### src/rtl/cell_pos_reader_pkg.sv
// Shared definitions for the cell position reader: FSM state encoding and
// the layout of the particle-count word stored at cell memory address 0.
package cell_pos_reader_pkg;

    typedef enum logic [2:0] {
        IDLE     = 3'd0,
        CNT_REQ  = 3'd1,
        CNT_WAIT = 3'd2,
        STREAM   = 3'd3,
        DRAIN    = 3'd4
    } state_e;

    // The particle count is the low ADDR_WIDTH bits of word 0, starting at this bit.
    localparam int COUNT_LSB = 0;

endpackage

### src/rtl/cell_pos_fifo.sv
// Synchronous show-ahead FIFO holding {last, index, data} entries for the
// reader's valid/ready output port. DEPTH must be a power of two.
module cell_pos_fifo #(
    parameter int WIDTH = 105,
    parameter int DEPTH = 4,
    localparam int PTR_W = $clog2(DEPTH),
    localparam int CNT_W = $clog2(DEPTH) + 1
) (
    input  logic             clk,
    input  logic             rst_n,
    input  logic             push_i,
    input  logic [WIDTH-1:0] data_i,
    input  logic             pop_i,
    output logic [WIDTH-1:0] data_o,
    output logic [CNT_W-1:0] count_o,
    output logic             full_o,
    output logic             empty_o
);

    logic [WIDTH-1:0] store_q [DEPTH];
    logic [PTR_W-1:0] wrPtr_q, rdPtr_q;
    logic [CNT_W-1:0] count_q;
    logic             doPush, doPop;

    assign doPush = push_i && (!full_o || pop_i);
    assign doPop  = pop_i && !empty_o;

    always_ff @(posedge clk) begin
        if (!rst_n) begin
            wrPtr_q <= '0;
            rdPtr_q <= '0;
            count_q <= '0;
        end else begin
            if (doPush) wrPtr_q <= wrPtr_q + PTR_W'(1);
            if (doPop)  rdPtr_q <= rdPtr_q + PTR_W'(1);
            count_q <= count_q + CNT_W'(doPush) - CNT_W'(doPop);
        end
    end

    // Storage needs no reset; the occupancy count alone decides what is valid.
    always_ff @(posedge clk) begin
        if (doPush) store_q[wrPtr_q] <= data_i;
    end

    assign data_o  = store_q[rdPtr_q];
    assign count_o = count_q;
    assign full_o  = (count_q == CNT_W'(DEPTH));
    assign empty_o = (count_q == '0);

endmodule

### src/rtl/cell_pos_reader.sv
// Reads a cell's particle count from address 0, then streams particles 1..N
// out of the cell memory through a credit-limited FIFO to a valid/ready port.
module cell_pos_reader
    import cell_pos_reader_pkg::*;
#(
    parameter int DATA_WIDTH   = 96,
    parameter int ADDR_WIDTH   = 8,
    parameter int PARTICLE_NUM = 220,
    parameter int FIFO_DEPTH   = 4,
    parameter int READ_LATENCY = 2
) (
    input  logic                  clk,
    input  logic                  rst_n,
    input  logic                  start,
    output logic                  busy,
    output logic                  done,
    output logic [ADDR_WIDTH-1:0] mem_address,
    output logic                  mem_rden,
    output logic                  mem_wren,
    output logic [DATA_WIDTH-1:0] mem_data,
    input  logic [DATA_WIDTH-1:0] mem_q,
    output logic                  out_valid,
    input  logic                  out_ready,
    output logic [DATA_WIDTH-1:0] out_data,
    output logic [ADDR_WIDTH-1:0] out_index,
    output logic                  out_last
);

    localparam int ENTRY_W = DATA_WIDTH + ADDR_WIDTH + 1;
    localparam int CNT_W   = $clog2(FIFO_DEPTH) + 1;
    localparam int OCC_W   = $clog2(FIFO_DEPTH + READ_LATENCY + 2) + 1;
    localparam logic [ADDR_WIDTH-1:0] MAX_N = ADDR_WIDTH'(PARTICLE_NUM - 1);

    state_e                  state_q, state_d;
    logic [ADDR_WIDTH-1:0]   n_q, n_d;
    logic [ADDR_WIDTH-1:0]   nextAddr_q, nextAddr_d;
    logic [ADDR_WIDTH-1:0]   addr_q, addr_d;
    logic                    rden_q, rden_d;
    logic [READ_LATENCY-1:0] tagValid_q;
    logic [ADDR_WIDTH-1:0]   tagAddr_q [READ_LATENCY];

    logic                    retValid, countHit, pushEn, popEn, canIssue, readsIdle;
    logic [ADDR_WIDTH-1:0]   retAddr, rawN, clampedN;
    logic [OCC_W-1:0]        occupancy;
    logic [ENTRY_W-1:0]      pushEntry, headEntry;
    logic [CNT_W-1:0]        fifoCount;
    logic                    fifoFull, fifoEmpty;

    assign retValid  = tagValid_q[READ_LATENCY-1];
    assign retAddr   = tagAddr_q[READ_LATENCY-1];
    assign countHit  = retValid && (retAddr == '0);
    assign pushEn    = retValid && (retAddr != '0);
    assign popEn     = out_valid && out_ready;
    assign rawN      = mem_q[COUNT_LSB +: ADDR_WIDTH];
    assign clampedN  = (rawN > MAX_N) ? MAX_N : rawN;
    assign readsIdle = !rden_q && (tagValid_q == '0);
    assign pushEntry = {(retAddr == n_q), retAddr, mem_q};

    // Credits count the entry leaving this cycle as freed, so a full-rate
    // stream keeps one entry buffered plus the reads still in the pipe.
    always_comb begin
        occupancy = OCC_W'(fifoCount) - OCC_W'(popEn) + OCC_W'(rden_q);
        for (int i = 0; i < READ_LATENCY; i++) begin
            occupancy = occupancy + OCC_W'(tagValid_q[i]);
        end
    end

    assign canIssue = !fifoFull && (occupancy < OCC_W'(FIFO_DEPTH));

    always_ff @(posedge clk) begin
        if (!rst_n) begin
            state_q    <= IDLE;
            n_q        <= '0;
            nextAddr_q <= '0;
            addr_q     <= '0;
            rden_q     <= 1'b0;
            tagValid_q <= '0;
            for (int i = 0; i < READ_LATENCY; i++) tagAddr_q[i] <= '0;
        end else begin
            state_q       <= state_d;
            n_q           <= n_d;
            nextAddr_q    <= nextAddr_d;
            addr_q        <= addr_d;
            rden_q        <= rden_d;
            tagValid_q[0] <= rden_q;
            tagAddr_q[0]  <= addr_q;
            for (int i = 1; i < READ_LATENCY; i++) begin
                tagValid_q[i] <= tagValid_q[i-1];
                tagAddr_q[i]  <= tagAddr_q[i-1];
            end
        end
    end

    always_comb begin
        state_d    = state_q;
        n_d        = n_q;
        nextAddr_d = nextAddr_q;
        addr_d     = addr_q;
        rden_d     = 1'b0;
        done       = 1'b0;
        case (state_q)
            IDLE: begin
                if (start) begin
                    state_d = CNT_REQ;
                    rden_d  = 1'b1;
                    addr_d  = '0;
                end
            end
            CNT_REQ: state_d = CNT_WAIT;
            CNT_WAIT: begin
                if (countHit) begin
                    n_d = clampedN;
                    if (clampedN == '0) begin
                        done    = 1'b1;
                        state_d = IDLE;
                    end else begin
                        // Issue address 1 straight away to save a cycle of first-data latency.
                        state_d    = STREAM;
                        nextAddr_d = ADDR_WIDTH'(1);
                        if (canIssue) begin
                            rden_d     = 1'b1;
                            addr_d     = ADDR_WIDTH'(1);
                            nextAddr_d = ADDR_WIDTH'(2);
                            if (clampedN == ADDR_WIDTH'(1)) state_d = DRAIN;
                        end
                    end
                end
            end
            STREAM: begin
                if (canIssue) begin
                    rden_d     = 1'b1;
                    addr_d     = nextAddr_q;
                    nextAddr_d = nextAddr_q + ADDR_WIDTH'(1);
                    if (nextAddr_q == n_q) state_d = DRAIN;
                end
            end
            DRAIN: begin
                if (readsIdle && fifoEmpty) begin
                    done    = 1'b1;
                    state_d = IDLE;
                end
            end
            default: state_d = IDLE;
        endcase
    end

    cell_pos_fifo #(
        .WIDTH(ENTRY_W),
        .DEPTH(FIFO_DEPTH)
    ) u_fifo (
        .clk    (clk),
        .rst_n  (rst_n),
        .push_i (pushEn),
        .data_i (pushEntry),
        .pop_i  (popEn),
        .data_o (headEntry),
        .count_o(fifoCount),
        .full_o (fifoFull),
        .empty_o(fifoEmpty)
    );

    assign out_valid = !fifoEmpty;
    assign {out_last, out_index, out_data} = out_valid ? headEntry : '0;

    assign busy        = (state_q != IDLE);
    assign mem_address = addr_q;
    assign mem_rden    = rden_q;
    assign mem_wren    = 1'b0;
    assign mem_data    = '0;

endmodule

### config.mk
export PLATFORM = ihp-sg13g2
export DESIGN_NAME = cell_pos_reader
export DESIGN_NICKNAME = d
export VERILOG_FILES = /design/src/rtl/cell_pos_reader_pkg.sv /design/src/rtl/cell_pos_fifo.sv /design/src/rtl/cell_pos_reader.sv
export SDC_FILE = /design/constraint.sdc
export NUM_CORES = 1
export LEC_CHECK = 0
export ABC_AREA = 1
export BUFFER_PORTS_ARGS = -buffer_cell sg13g2_buf_2
export CAP_MARGIN = 25
export CORE_MARGIN = 25
export CORE_UTILIZATION = 55
export CTS_BUF_LIST = sg13g2_buf_4 sg13g2_buf_8 sg13g2_buf_16
export CTS_CLUSTER_SIZE = 7
export DETAILED_ROUTE_END_ITERATION = 8
export PLACE_DENSITY = 0.79
export SETUP_SLACK_MARGIN = 0.2
export SLEW_MARGIN = 20
export SYNTH_ARGS = -nofsm -noshare
export SYNTH_HDL_FRONTEND = slang
export SYNTH_SLANG_ARGS = --single-unit
### constraint.sdc
create_clock -name clk -period 2.17 [get_ports clk]
set_input_delay 0.217 -clock clk [delete_from_list [all_inputs] [get_ports clk]]
set_output_delay 0.217 -clock clk [all_outputs]
set_load 0.02 [all_outputs]
==> reports/metrics.yaml, run 1 <==
logic_synthesis:
  synth-main-ff-cell: "dfrbpq_1"
  synthesis.instances: 2747
  yosysSeqAreaShare_pct: 55.6
  yosysUniqueCellTypes: 30
  netlist.top_cell.by_area: "dfrbpq_1"
  synth_area_per_cell_sq_um: 15.2
  ys_ff_latch: 475
  yosysMostFrequentCell: "dfrbpq_1"
  synthesis.area_sq_um: 41900
  ys_top_cells_by_count: "dfrbpq_1 (475), a21oi_1 (449), o21ai_1 (332)"
  synth_area_leaders: "dfrbpq_1 (56%), a21oi_1 (9.7%), o21ai_1 (7.2%), nand2_1 (4.7%), nand2b_1 (4.5%)"
  synth_top_area_share_pct: 55.6
  yosys_warnings: 1
global_routing:
  grt_antenna_before_repair: 0
  first_global_vias: 19800
  grt_max_degree: 17
  groute.usage.overall_pct: 10.6
  grt_overflow: 0
  grt_pass1_wl_microns: 137000
worst_setup_path:
  arrival_ps: 2080
  start_kind: "register"
  cp_max_fo: 8
  cp_slowest_cell: "dfrbpq_1"
  cpMostUsedCell: "nand3_1"
  worstPathRequired_ps: 2430
  critical_path_class: "reg2reg"
  max_stage_delay_ps: 220
  path_cells: "inv_2, nand2_2, nand3_1, nand3_1, buf_4, nand3_1, nand2_1, nor2b_2, nand2_1, nand3_1, nand2_2, nand3_1, nand2_2, nand2_2, a22oi_1"
  worstRegToRegCells: 15
  endpoint_kind: "register"
floorplanning:
  fp.coreArea_sq_um: 74900
  die-height_microns: 326
  tapCellCount: 0
  boundaryPins: 314
  initial_utilization_pct: 55.9
  rows: 72
  dieArea_sq_um: 106000
  die_w_microns: 326
power:
  ir_drop_mv: 19.2
  power.total_w: 0.0269
  p_leak_nw: 1720
  p_per_area_nw_per_um2: 510
place:
  routabilityCongestion: 0.530
  port_buffers: 216
  dp_hpwl_microns: 68000
sta:
  fanout_violations: 1
  finalCritPeriodShare_pct: 83.7
  fin_skew_ps: 7.62
  holdWs_ps: 43.3
  finalSetupTns_ps: 0
  rsz0062_at_grt: "true"
  period_minus_slack_ps: 1820
  worst_slew_pin_slew_ps: 433
  max_slew_margin_pct: 82.7
  maxSlewViolCount: 0
  fmax_ghz: 0.551
  final-hold-violation-count: 0
  setup_viol: 0
final_layout:
  drive_gt1_share_pct: 11.9
  nNetsFinal: 3744
  num_antenna_cells: 0
  utilization_pct: 70.5
  area_delta_synth_final_pct: 26.0
clock_network:
  cts_buffers: 85
  cts_buffer_depth: 3
  clock_sinks: 475
  htreeDepth: 4
  clock_latency_ps: 410
  cts_root_buffer: "buf_8"
  cts.clk_slew.worst_paths_ps: 20
  cts_tree: "done"
hold_path:
  holdPathStages: 3
  hold_class: "in2reg"
drt:
  dr.pass1.iters: 5
  vias: 20000
  ant_nets: 0
  dr_wl_metal3_microns: 36000
  drc_errors: 0
  drt-metal2-wl_microns: 50200
  drtIter0Drc: 1236
  drt_wl_total_microns: 89000
  wl_metal4_microns: 2780
  viasPerCell: 5.48
  wl_per_cell_microns: 24.4
outcome:
  status: "finished with violations"
  violations: "fanout limit"
run:
  drv_cap: 0
[report_power, final]
part           switching (W)  internal [W]
Sequential          0.000226        0.0127
Combinational        0.00304       0.00165
Clock                0.00285       0.00644
Total                0.00612        0.0208
[state kept, by name, summed over array words and instances, names as in the netlist, 3 cells and up, named ones only]
| signal | count |
|---|---|
| u_fifo.store_q | 420 |
| tagAddr_q | 16 |
| mem_address | 8 |
| n_q | 8 |
| nextAddr_q | 8 |
| state_q | 3 |
| u_fifo.count_o | 3 |
[stage by stage]
step,setup WS (ps),cells,area [sq um]
3_3_place_gp,366,3538,48000
3_5_place_dp,218,3539,48000
5_1_grt,169,3655,52800
4_1_cts,189,3646,52500
2_1_floorplan,573,3317,46000
6_report,354,3655,52800
[final cells by class]
| cell class | instances | area, sq um |
|---|---|---|
| Clock buffer | 97 | 4380 |
| Fill cell | 3479 | 22100 |
| Clock inverter | 1 | 5.44 |
| Multi-Input combinational cell | 1704 | 14800 |
| Timing Repair Buffer | 544 | 4730 |
| Tie cell | 572 | 4150 |
| Inverter | 262 | 1450 |
| Sequential cell | 475 | 23300 |
[cells by family (layout without fill, tap and decap cells)]
group / Yosys count / in the layout / share of synthesized area [%]
buf+inv: 566 / 904 / 9.16
compound gates: 785 / 785 / 17.0
flops: 475 / 475 / 55.6
mux: 2 / 2 / 0.0866
other cells: 2 / 572 / 0.0347
xor+xnor: 21 / 21 / 0.728
simple gates: 896 / 896 / 17.4
[critical path, delay by kind of cell (launching register included)]
kind	cells	cell delay (ps)
buffers and inverters	2	190
and+or+nand+nor	12	1130
DFF	1	220
AOI/OAI and AO/OA	1	130
[what timing repair did]
item / CTS / global route
resized for setup: 14 / 52
hold endpoints to repair: 14 / 1
pin swaps: 0 / 6
setup buffers: 0 / 8
setup endpoints to repair: 77 / 134
hold buffers: 9 / 1
[cell usage in the layout, fill, tap and decap left out, drive strengths merged, types with 2 or more instances in the layout]
master       instances
buf                631
tiehi              475
dfrbpq             475
a21oi              450
o21ai              332
nand2              289
inv                263
nor2               239
nand2b             209
nand3              121
tielo               97
nor3                12
xor2                11
nor2b               11
xnor2               10
dlygate4sd3         10
nand4                8
nor4                 5
a22oi                2
mux2                 2
[final timing paths]
check	to	start	slack, ps
max	mem_address[1]	u_fifo.count_o[0]	350
min reg2reg	tagAddr_q[0][8]	tagAddr_q[0][0]	250
min	u_fifo.store_q[3][16]	mem_q[16]	40
max reg2reg	mem_address[1]	u_fifo.count_o[0]	350
[routing by layer]
| metal | share of wire [%] | global-route usage, % | vias to the layer above |
|---|---|---|---|
| Metal1 | - | - | 10400 |
| Metal2 | 56 | 28.1 | 9094 |
| Metal3 | 40 | 15.5 | 535 |
| Metal4 | 3.1 | 0.0436 | 2 |
| Metal5 | 0.0011 | 0 | - |
Power figures use the tool's default switching activity.
==> run 2, diff against run 1 <==
Settings changed: ABC_AREA 1 to 0, CORE_UTILIZATION 55 to 52, PLACE_DENSITY 0.79 to 0.78.
Clock period 2.17 ns to 1.65 ns, I/O delays scaled along.
==> reports/metrics.yaml, run 2 <==
floorplanning:
  die_w_microns: 330  # +1.1%
  die-height_microns: 330  # +1.1%
  boundaryPins: 314  # unchanged
  dieArea_sq_um: 109000  # +2.3%
  initial_utilization_pct: 52.8  # -3.1 points
  rows: 73  # +1.4%
  tapCellCount: 0  # unchanged
  fp.coreArea_sq_um: 77000  # +2.8%
final_layout:
  drive_gt1_share_pct: 22.9  # +11 points
  utilization_pct: 71.8  # +1.3 points
  fin_cells: 2520  # -31%
  nNetsFinal: 2609  # -30%
  mostFrequentLayoutCells: "tiehi (475), dfrbpq_1 (469), mux2_1 (403)"
  final_common_cell: "tiehi"
  reg_top3: "u_fifo.store_q x420, tagAddr_q x16"
  num_antenna_cells: 0  # unchanged
  design_area_sq_um: 55200  # +4.6%
  largest_reg_flops: 420  # unchanged
  multi_input_area_sq_um: 15200  # +2.5%
  nFillCells: 2874  # -17%
  regMostFlops: "u_fifo.store_q"
  area_delta_synth_final_pct: 35.8
  ff_latch_area_sq_um: 23300  # about the same
clock_network:
  cts_buffers: 85  # unchanged
  cts_tree: "done"
  clock_sinks: 475  # unchanged
  clock_latency_ps: 330  # -80 ps
  cts.clk_slew.worst_paths_ps: 20  # about the same
  cts_root_buffer: "buf_16"
  htreeDepth: 4  # unchanged
  cts_buffer_depth: 3  # unchanged
power:
  p_per_area_nw_per_um2: 525  # +3.0%
  ir_drop_mv: 10.3  # -47%
  p_leak_nw: 1910  # +11%
global_routing:
  grt_pass1_wl_microns: 116000  # -15%
  first_global_vias: 15200  # -23%
  groute.usage.overall_pct: 9.22  # -1.4 points
  grt_antenna_before_repair: 0  # unchanged
  grt_overflow: 0  # unchanged
  grt_max_degree: 17  # unchanged
worst_setup_path:
  arrival_ps: 1380  # -700 ps
  endpoint_kind: "output port"
  cpMostUsedCell: "buf_16"
  worstPathRequired_ps: 1480  # -950 ps
  critical_path_class: "reg2out"
  cp_max_fo: 8  # unchanged
  path_buf_inv: 5  # +3
  cpLargestDelayFamily: "buffers and inverters"
  path_cells: "buf_16, buf_16, buf_16, buf_16, mux4_1, nor2b_1, buf_2"
  start_kind: "register"
  reg2reg_slack_ps: 200  # -150 ps
  max_stage_delay_ps: 220  # about the same
  cp_slowest_cell: "dfrbpq_2"
sta:
  holdWs_ps: 57.6  # +14.2 ps
  finalSetupTns_ps: 0  # unchanged
  maxSlewViolCount: 0  # unchanged
  max_slew_margin_pct: 86.7  # +3.9 points
  worst_slew_pin_slew_ps: 335  # -98.4 ps
  fmax_ghz: 0.649
  final-hold-violation-count: 0  # unchanged
  fanout_violations: 1  # unchanged
  period_minus_slack_ps: 1540
  finalCritPeriodShare_pct: 93.4
  setup_viol: 0  # unchanged
  rsz0062_at_grt: "true"
  fin_skew_ps: 10.5  # +2.88 ps
drt:
  wl_per_cell_microns: 32.5  # +33%
  ant_nets: 0  # unchanged
  vias: 14100  # -30%
  drtIter0Drc: 607  # -51%
  drt_wl_total_microns: 81900  # -8.0%
  drc_errors: 0  # unchanged
  viasPerCell: 5.58  # +1.7%
  dr.pass1.iters: 4  # -1
hold_path:
  hold_class: "in2reg"
logic_synthesis:
  synth-main-ff-cell: "dfrbpq_1"
  yosys_warnings: 1  # unchanged
  yosysSeqAreaShare_pct: 57.2  # +1.7 points
  synth_area_leaders: "dfrbpq_1 (57%), mux2_1 (18%), mux4_1 (9.8%), buf_1 (2.6%), nor2b_1 (2.5%)"
  ys_top_cells_by_count: "dfrbpq_1 (475), mux2_1 (403), buf_1 (148)"
  synthesis.instances: 1611  # -41%
  synthesis.area_sq_um: 40700  # -2.9%
  ys_ff_latch: 475  # unchanged
  netlist.top_cell.by_area: "dfrbpq_1"
  yosysUniqueCellTypes: 38  # +27%
  synth_top_area_share_pct: 57.2  # +1.7 points
  synth_area_per_cell_sq_um: 25.2  # +66%
  yosysMostFrequentCell: "dfrbpq_1"
place:
  port_buffers: 216  # unchanged
  placed_cells: 2350  # -34%
  place_area_sq_um: 46300  # -3.5%
  routabilityCongestion: 0.555  # +4.6%
  dp_hpwl_microns: 58800  # -14%
outcome:
  violations: "fanout limit"
  status: "finished with violations"
run:
  drv_cap: 0  # unchanged
-- run 2: area by class of cell --
cell class                      instances  area share (%)
Clock buffer                           97            7.97
Clock inverter                          1         0.00986
Inverter                               18           0.177
Multi-Input combinational cell        883            27.4
Sequential cell                       475            42.2
Tie cell                              572            7.52
Timing Repair Buffer                  474            14.7
-- run 2: path summary, 6_finish.rpt --
| path | startpoint | endpoint | depth (start not counted) |
|---|---|---|---|
| setup / recovery | register | out_data[60] | 7 |
| hold / removal | mem_q[35] | u_fifo.store_q[1][35] | 2 |
| setup reg to reg | tagValid_q[1] | mem_address[5] | 9 |
| hold reg to reg | tagAddr_q[0][3] | tagAddr_q[0][11] | 1 |
-- run 2: routing by layer --
layer / wire length, microns / global-route usage, % / part of all wire [%] / up-vias
Metal1: - / - / - / 7369
Metal2: 47000 / 23.3 / 57 / 6502
Metal3: 33900 / 14.4 / 41 / 181
Metal4: 1030 / 0.0709 / 1.3 / 2
Metal5: 2 / 0 / 0.0024 / -
-- run 2: timing repair --
| item | in CTS | in global routing |
|---|---|---|
| pin swaps | 5 | 13 |
| setup buffers | 23 | 48 |
| gates resized for setup | 175 | 265 |
| cloned | 0 | 0 |
| endpoints found under the setup margin | 365 | 489 |
| hold buffers | 1 | 0 |
| hold endpoints to repair | 3 | 0 |
-- run 2: cell families after synthesis --
| logic type | share of synthesized area (%) |
|---|---|
| other cells | 0.0357 |
| flops | 57.2 |
| xor+xnor | 0.785 |
| mux | 27.8 |
| compound gates | 1.93 |
| simple gates | 5.98 |
| buf+inv | 6.22 |
-- run 2: where the power goes --
group	internal (W)	switching [W]	total (W)
clock	0.00852	0.00378	0.0123
combinational	0.000345	0.000530	0.000875
sequential	0.0158	0.0000595	0.0158
total	0.0246	0.00437	0.0290
-- run 2: per-stage QoR --
stage	total power (W)	setup slack (ps)
after global routing	0.0296	11.4
after CTS	0.0290	67.1
after floorplan	0.0166	194
after global placement	0.0167	74.9
final	0.0290	109
after detailed placement	0.0167	56.4
==> run 3, diff against run 2 <==
Settings changed: BUFFER_PORTS_ARGS -buffer_cell sg13g2_buf_2 to unset, CORE_UTILIZATION 52 to 55, DONT_BUFFER_PORTS set to 1, PLACE_DENSITY 0.78 to 0.77.
==> reports/metrics.yaml, run 3 (synthesized netlist as in run 2, its figures left out) <==
sta:
  maxSlewViolCount: 0  # unchanged
  fanout_violations: 1  # unchanged
  period_minus_slack_ps: 1760  # +220 ps
  fmax_ghz: 0.568  # -13%
  layout_setup_ws_ps: -111  # -220 ps
  rsz0062_at_grt: "true"
  max_slew_margin_pct: 85.5  # -1.1 points
  final-hold-violation-count: 0  # unchanged
  worst_slew_pin_slew_ps: 363  # +28.2 ps
  holdWs_ps: 77.2  # +19.6 ps
  setup_viol: 16  # +16
  finalSetupTns_ps: -974  # -974 ps
  finalCritPeriodShare_pct: 107  # +13 points
  fin_skew_ps: 9.55  # -0.948 ps
final_layout:
  regMostFlops: "u_fifo.store_q"
  final_common_cell: "tiehi"
  largest_reg_flops: 420  # unchanged
  nFillCells: 2123  # -26%
  nNetsFinal: 2616  # +0.27%
  fin_cells: 2530  # +0.40%
  area_delta_synth_final_pct: 43.9
  drive_gt1_share_pct: 19.6  # -3.3 points
  reg_top3: "u_fifo.store_q x420, tagAddr_q x16"
  mostFrequentLayoutCells: "tiehi (475), dfrbpq_1 (470), mux2_1 (403)"
  design_area_sq_um: 58500  # +5.9%
drt:
  ant_nets: 0  # unchanged
  dr.pass1.iters: 4  # unchanged
  vias: 15400  # +9.4%
  drt_wl_total_microns: 96900  # +18%
  drtIter0Drc: 1097  # +81%
  drc_errors: 0  # unchanged
  viasPerCell: 6.08  # +9.0%
  wl_per_cell_microns: 38.3  # +18%
outcome:
  status: "finished with violations"
  violations: "fanout limit, setup timing"
floorplanning:
  rows: 71  # -2.7%
  boundaryPins: 314  # unchanged
  initial_utilization_pct: 55.9  # +3.0 points
  die_w_microns: 322  # -2.3%
  fp.coreArea_sq_um: 72800  # -5.4%
  tapCellCount: 0  # unchanged
  die-height_microns: 322  # -2.3%
  dieArea_sq_um: 104000  # -4.6%
clock_network:
  htreeDepth: 4  # unchanged
  cts_tree: "done"
  clock_latency_ps: 420  # +90 ps
  cts_buffers: 85  # unchanged
  cts_buffer_depth: 3  # unchanged
  clock_sinks: 475  # unchanged
  cts.clk_slew.worst_paths_ps: 20  # about the same
  cts_root_buffer: "buf_8"
global_routing:
  grt_antenna_before_repair: 0  # unchanged
  grt_overflow: 0  # unchanged
  groute.usage.overall_pct: 9.87  # +0.66 points
  first_global_vias: 15200  # -0.11%
  grt_max_degree: 27  # +10
  grt_pass1_wl_microns: 119000  # +2.3%
worst_setup_path:
  cp_slowest_cell: "dfrbpq_1"
  cp_max_fo: 7  # -1
  arrival_ps: 2050  # +670 ps
  worstPathRequired_ps: 1940  # +460 ps
  critical_path_class: "reg2reg"
  cpMostUsedCell: "a21o_1"
  path_cells: "nor2b_2, o21ai_1, a22oi_1, nand4_1, buf_1, a221oi_1, buf_2, a21o_1, a21o_1"
  start_kind: "register"
  endpoint_kind: "register"
  max_stage_delay_ps: 280  # +60 ps
place:
  placed_cells: 2174  # -7.5%
  port_buffers: 0  # -100%
  routabilityCongestion: 0.548  # -1.1%
  dp_hpwl_microns: 56400  # -4.1%
  place_area_sq_um: 45000  # -2.9%
hold_path:
  hold_class: "in2reg"
power:
  p_leak_nw: 1570  # -18%
  ir_drop_mv: 27.9  # +170%
  p_per_area_nw_per_um2: 499  # -5.0%
run:
  drv_cap: 0  # unchanged
-- run 3: what timing repair did --
action	CTS	global route
setup endpoints to repair	241	519
pin swaps	10	20
hold endpoints to repair	419	0
resized for setup	248	388
setup buffers	55	99
hold buffers	97	0
-- run 3: final timing paths --
| path | end | start | slack [ps] | cells after the start |
|---|---|---|---|---|
| setup / recovery | nextAddr_q[7] | tagValid_q[0] | -110 | 9 |
| hold / removal | mem_address[4] | start | 80 | 4 |
| setup reg to reg | nextAddr_q[7] | tagValid_q[0] | -110 | 9 |
| hold reg to reg | tagAddr_q[0][11] | tagAddr_q[0][3] | 260 | 1 |
-- run 3: critical path: cells and delay by family (launching register included) --
family	cells	cell delay [ps]
AO/OA/AOI/OAI	5	620
buffers and inverters	2	310
AND/OR/NAND/NOR	2	440
flip-flops	1	280
-- run 3: power breakdown --
group / internal, W / total [W] / switching, W
clock: 0.00848 / 0.0124 / 0.00389
sequential: 0.0158 / 0.0158 / 0.0000687
combinational: 0.000405 / 0.000976 / 0.000571
-- run 3: area by class of cell --
type                       instances  area (sq um)  area share (%)
sequential                       475         23300            39.8
antenna                            3          16.3          0.0279
multi-input combinational        883         15300            26.1
clock inverter                     1          5.44         0.00931
tie                              572          4150            7.10
timing repair buffer             481         11300            19.3
inverter                          18           103           0.177
clock buffer                      97          4380            7.48
-- run 3: layer usage --
layer | track usage (%) | vias up | wire (microns)
Metal1 | - | 7370 | -
Metal2 | 25.0 | 7496 | 55700
Metal3 | 15.4 | 496 | 37200
Metal4 | 0.132 | 20 | 3860
Metal5 | 0 | - | 91
-- run 3: per-stage QoR --
step	power (W)	utilization (%)	setup WS (ps)
after detailed placement	0.0166	61.8	-61.3
final	0.0292	80.4	-111
after global placement	0.0165	61.8	48.6
after global routing	0.0297	80.3	-158
after floorplan	0.0166	-	194
after CTS	0.0290	73.0	95.4
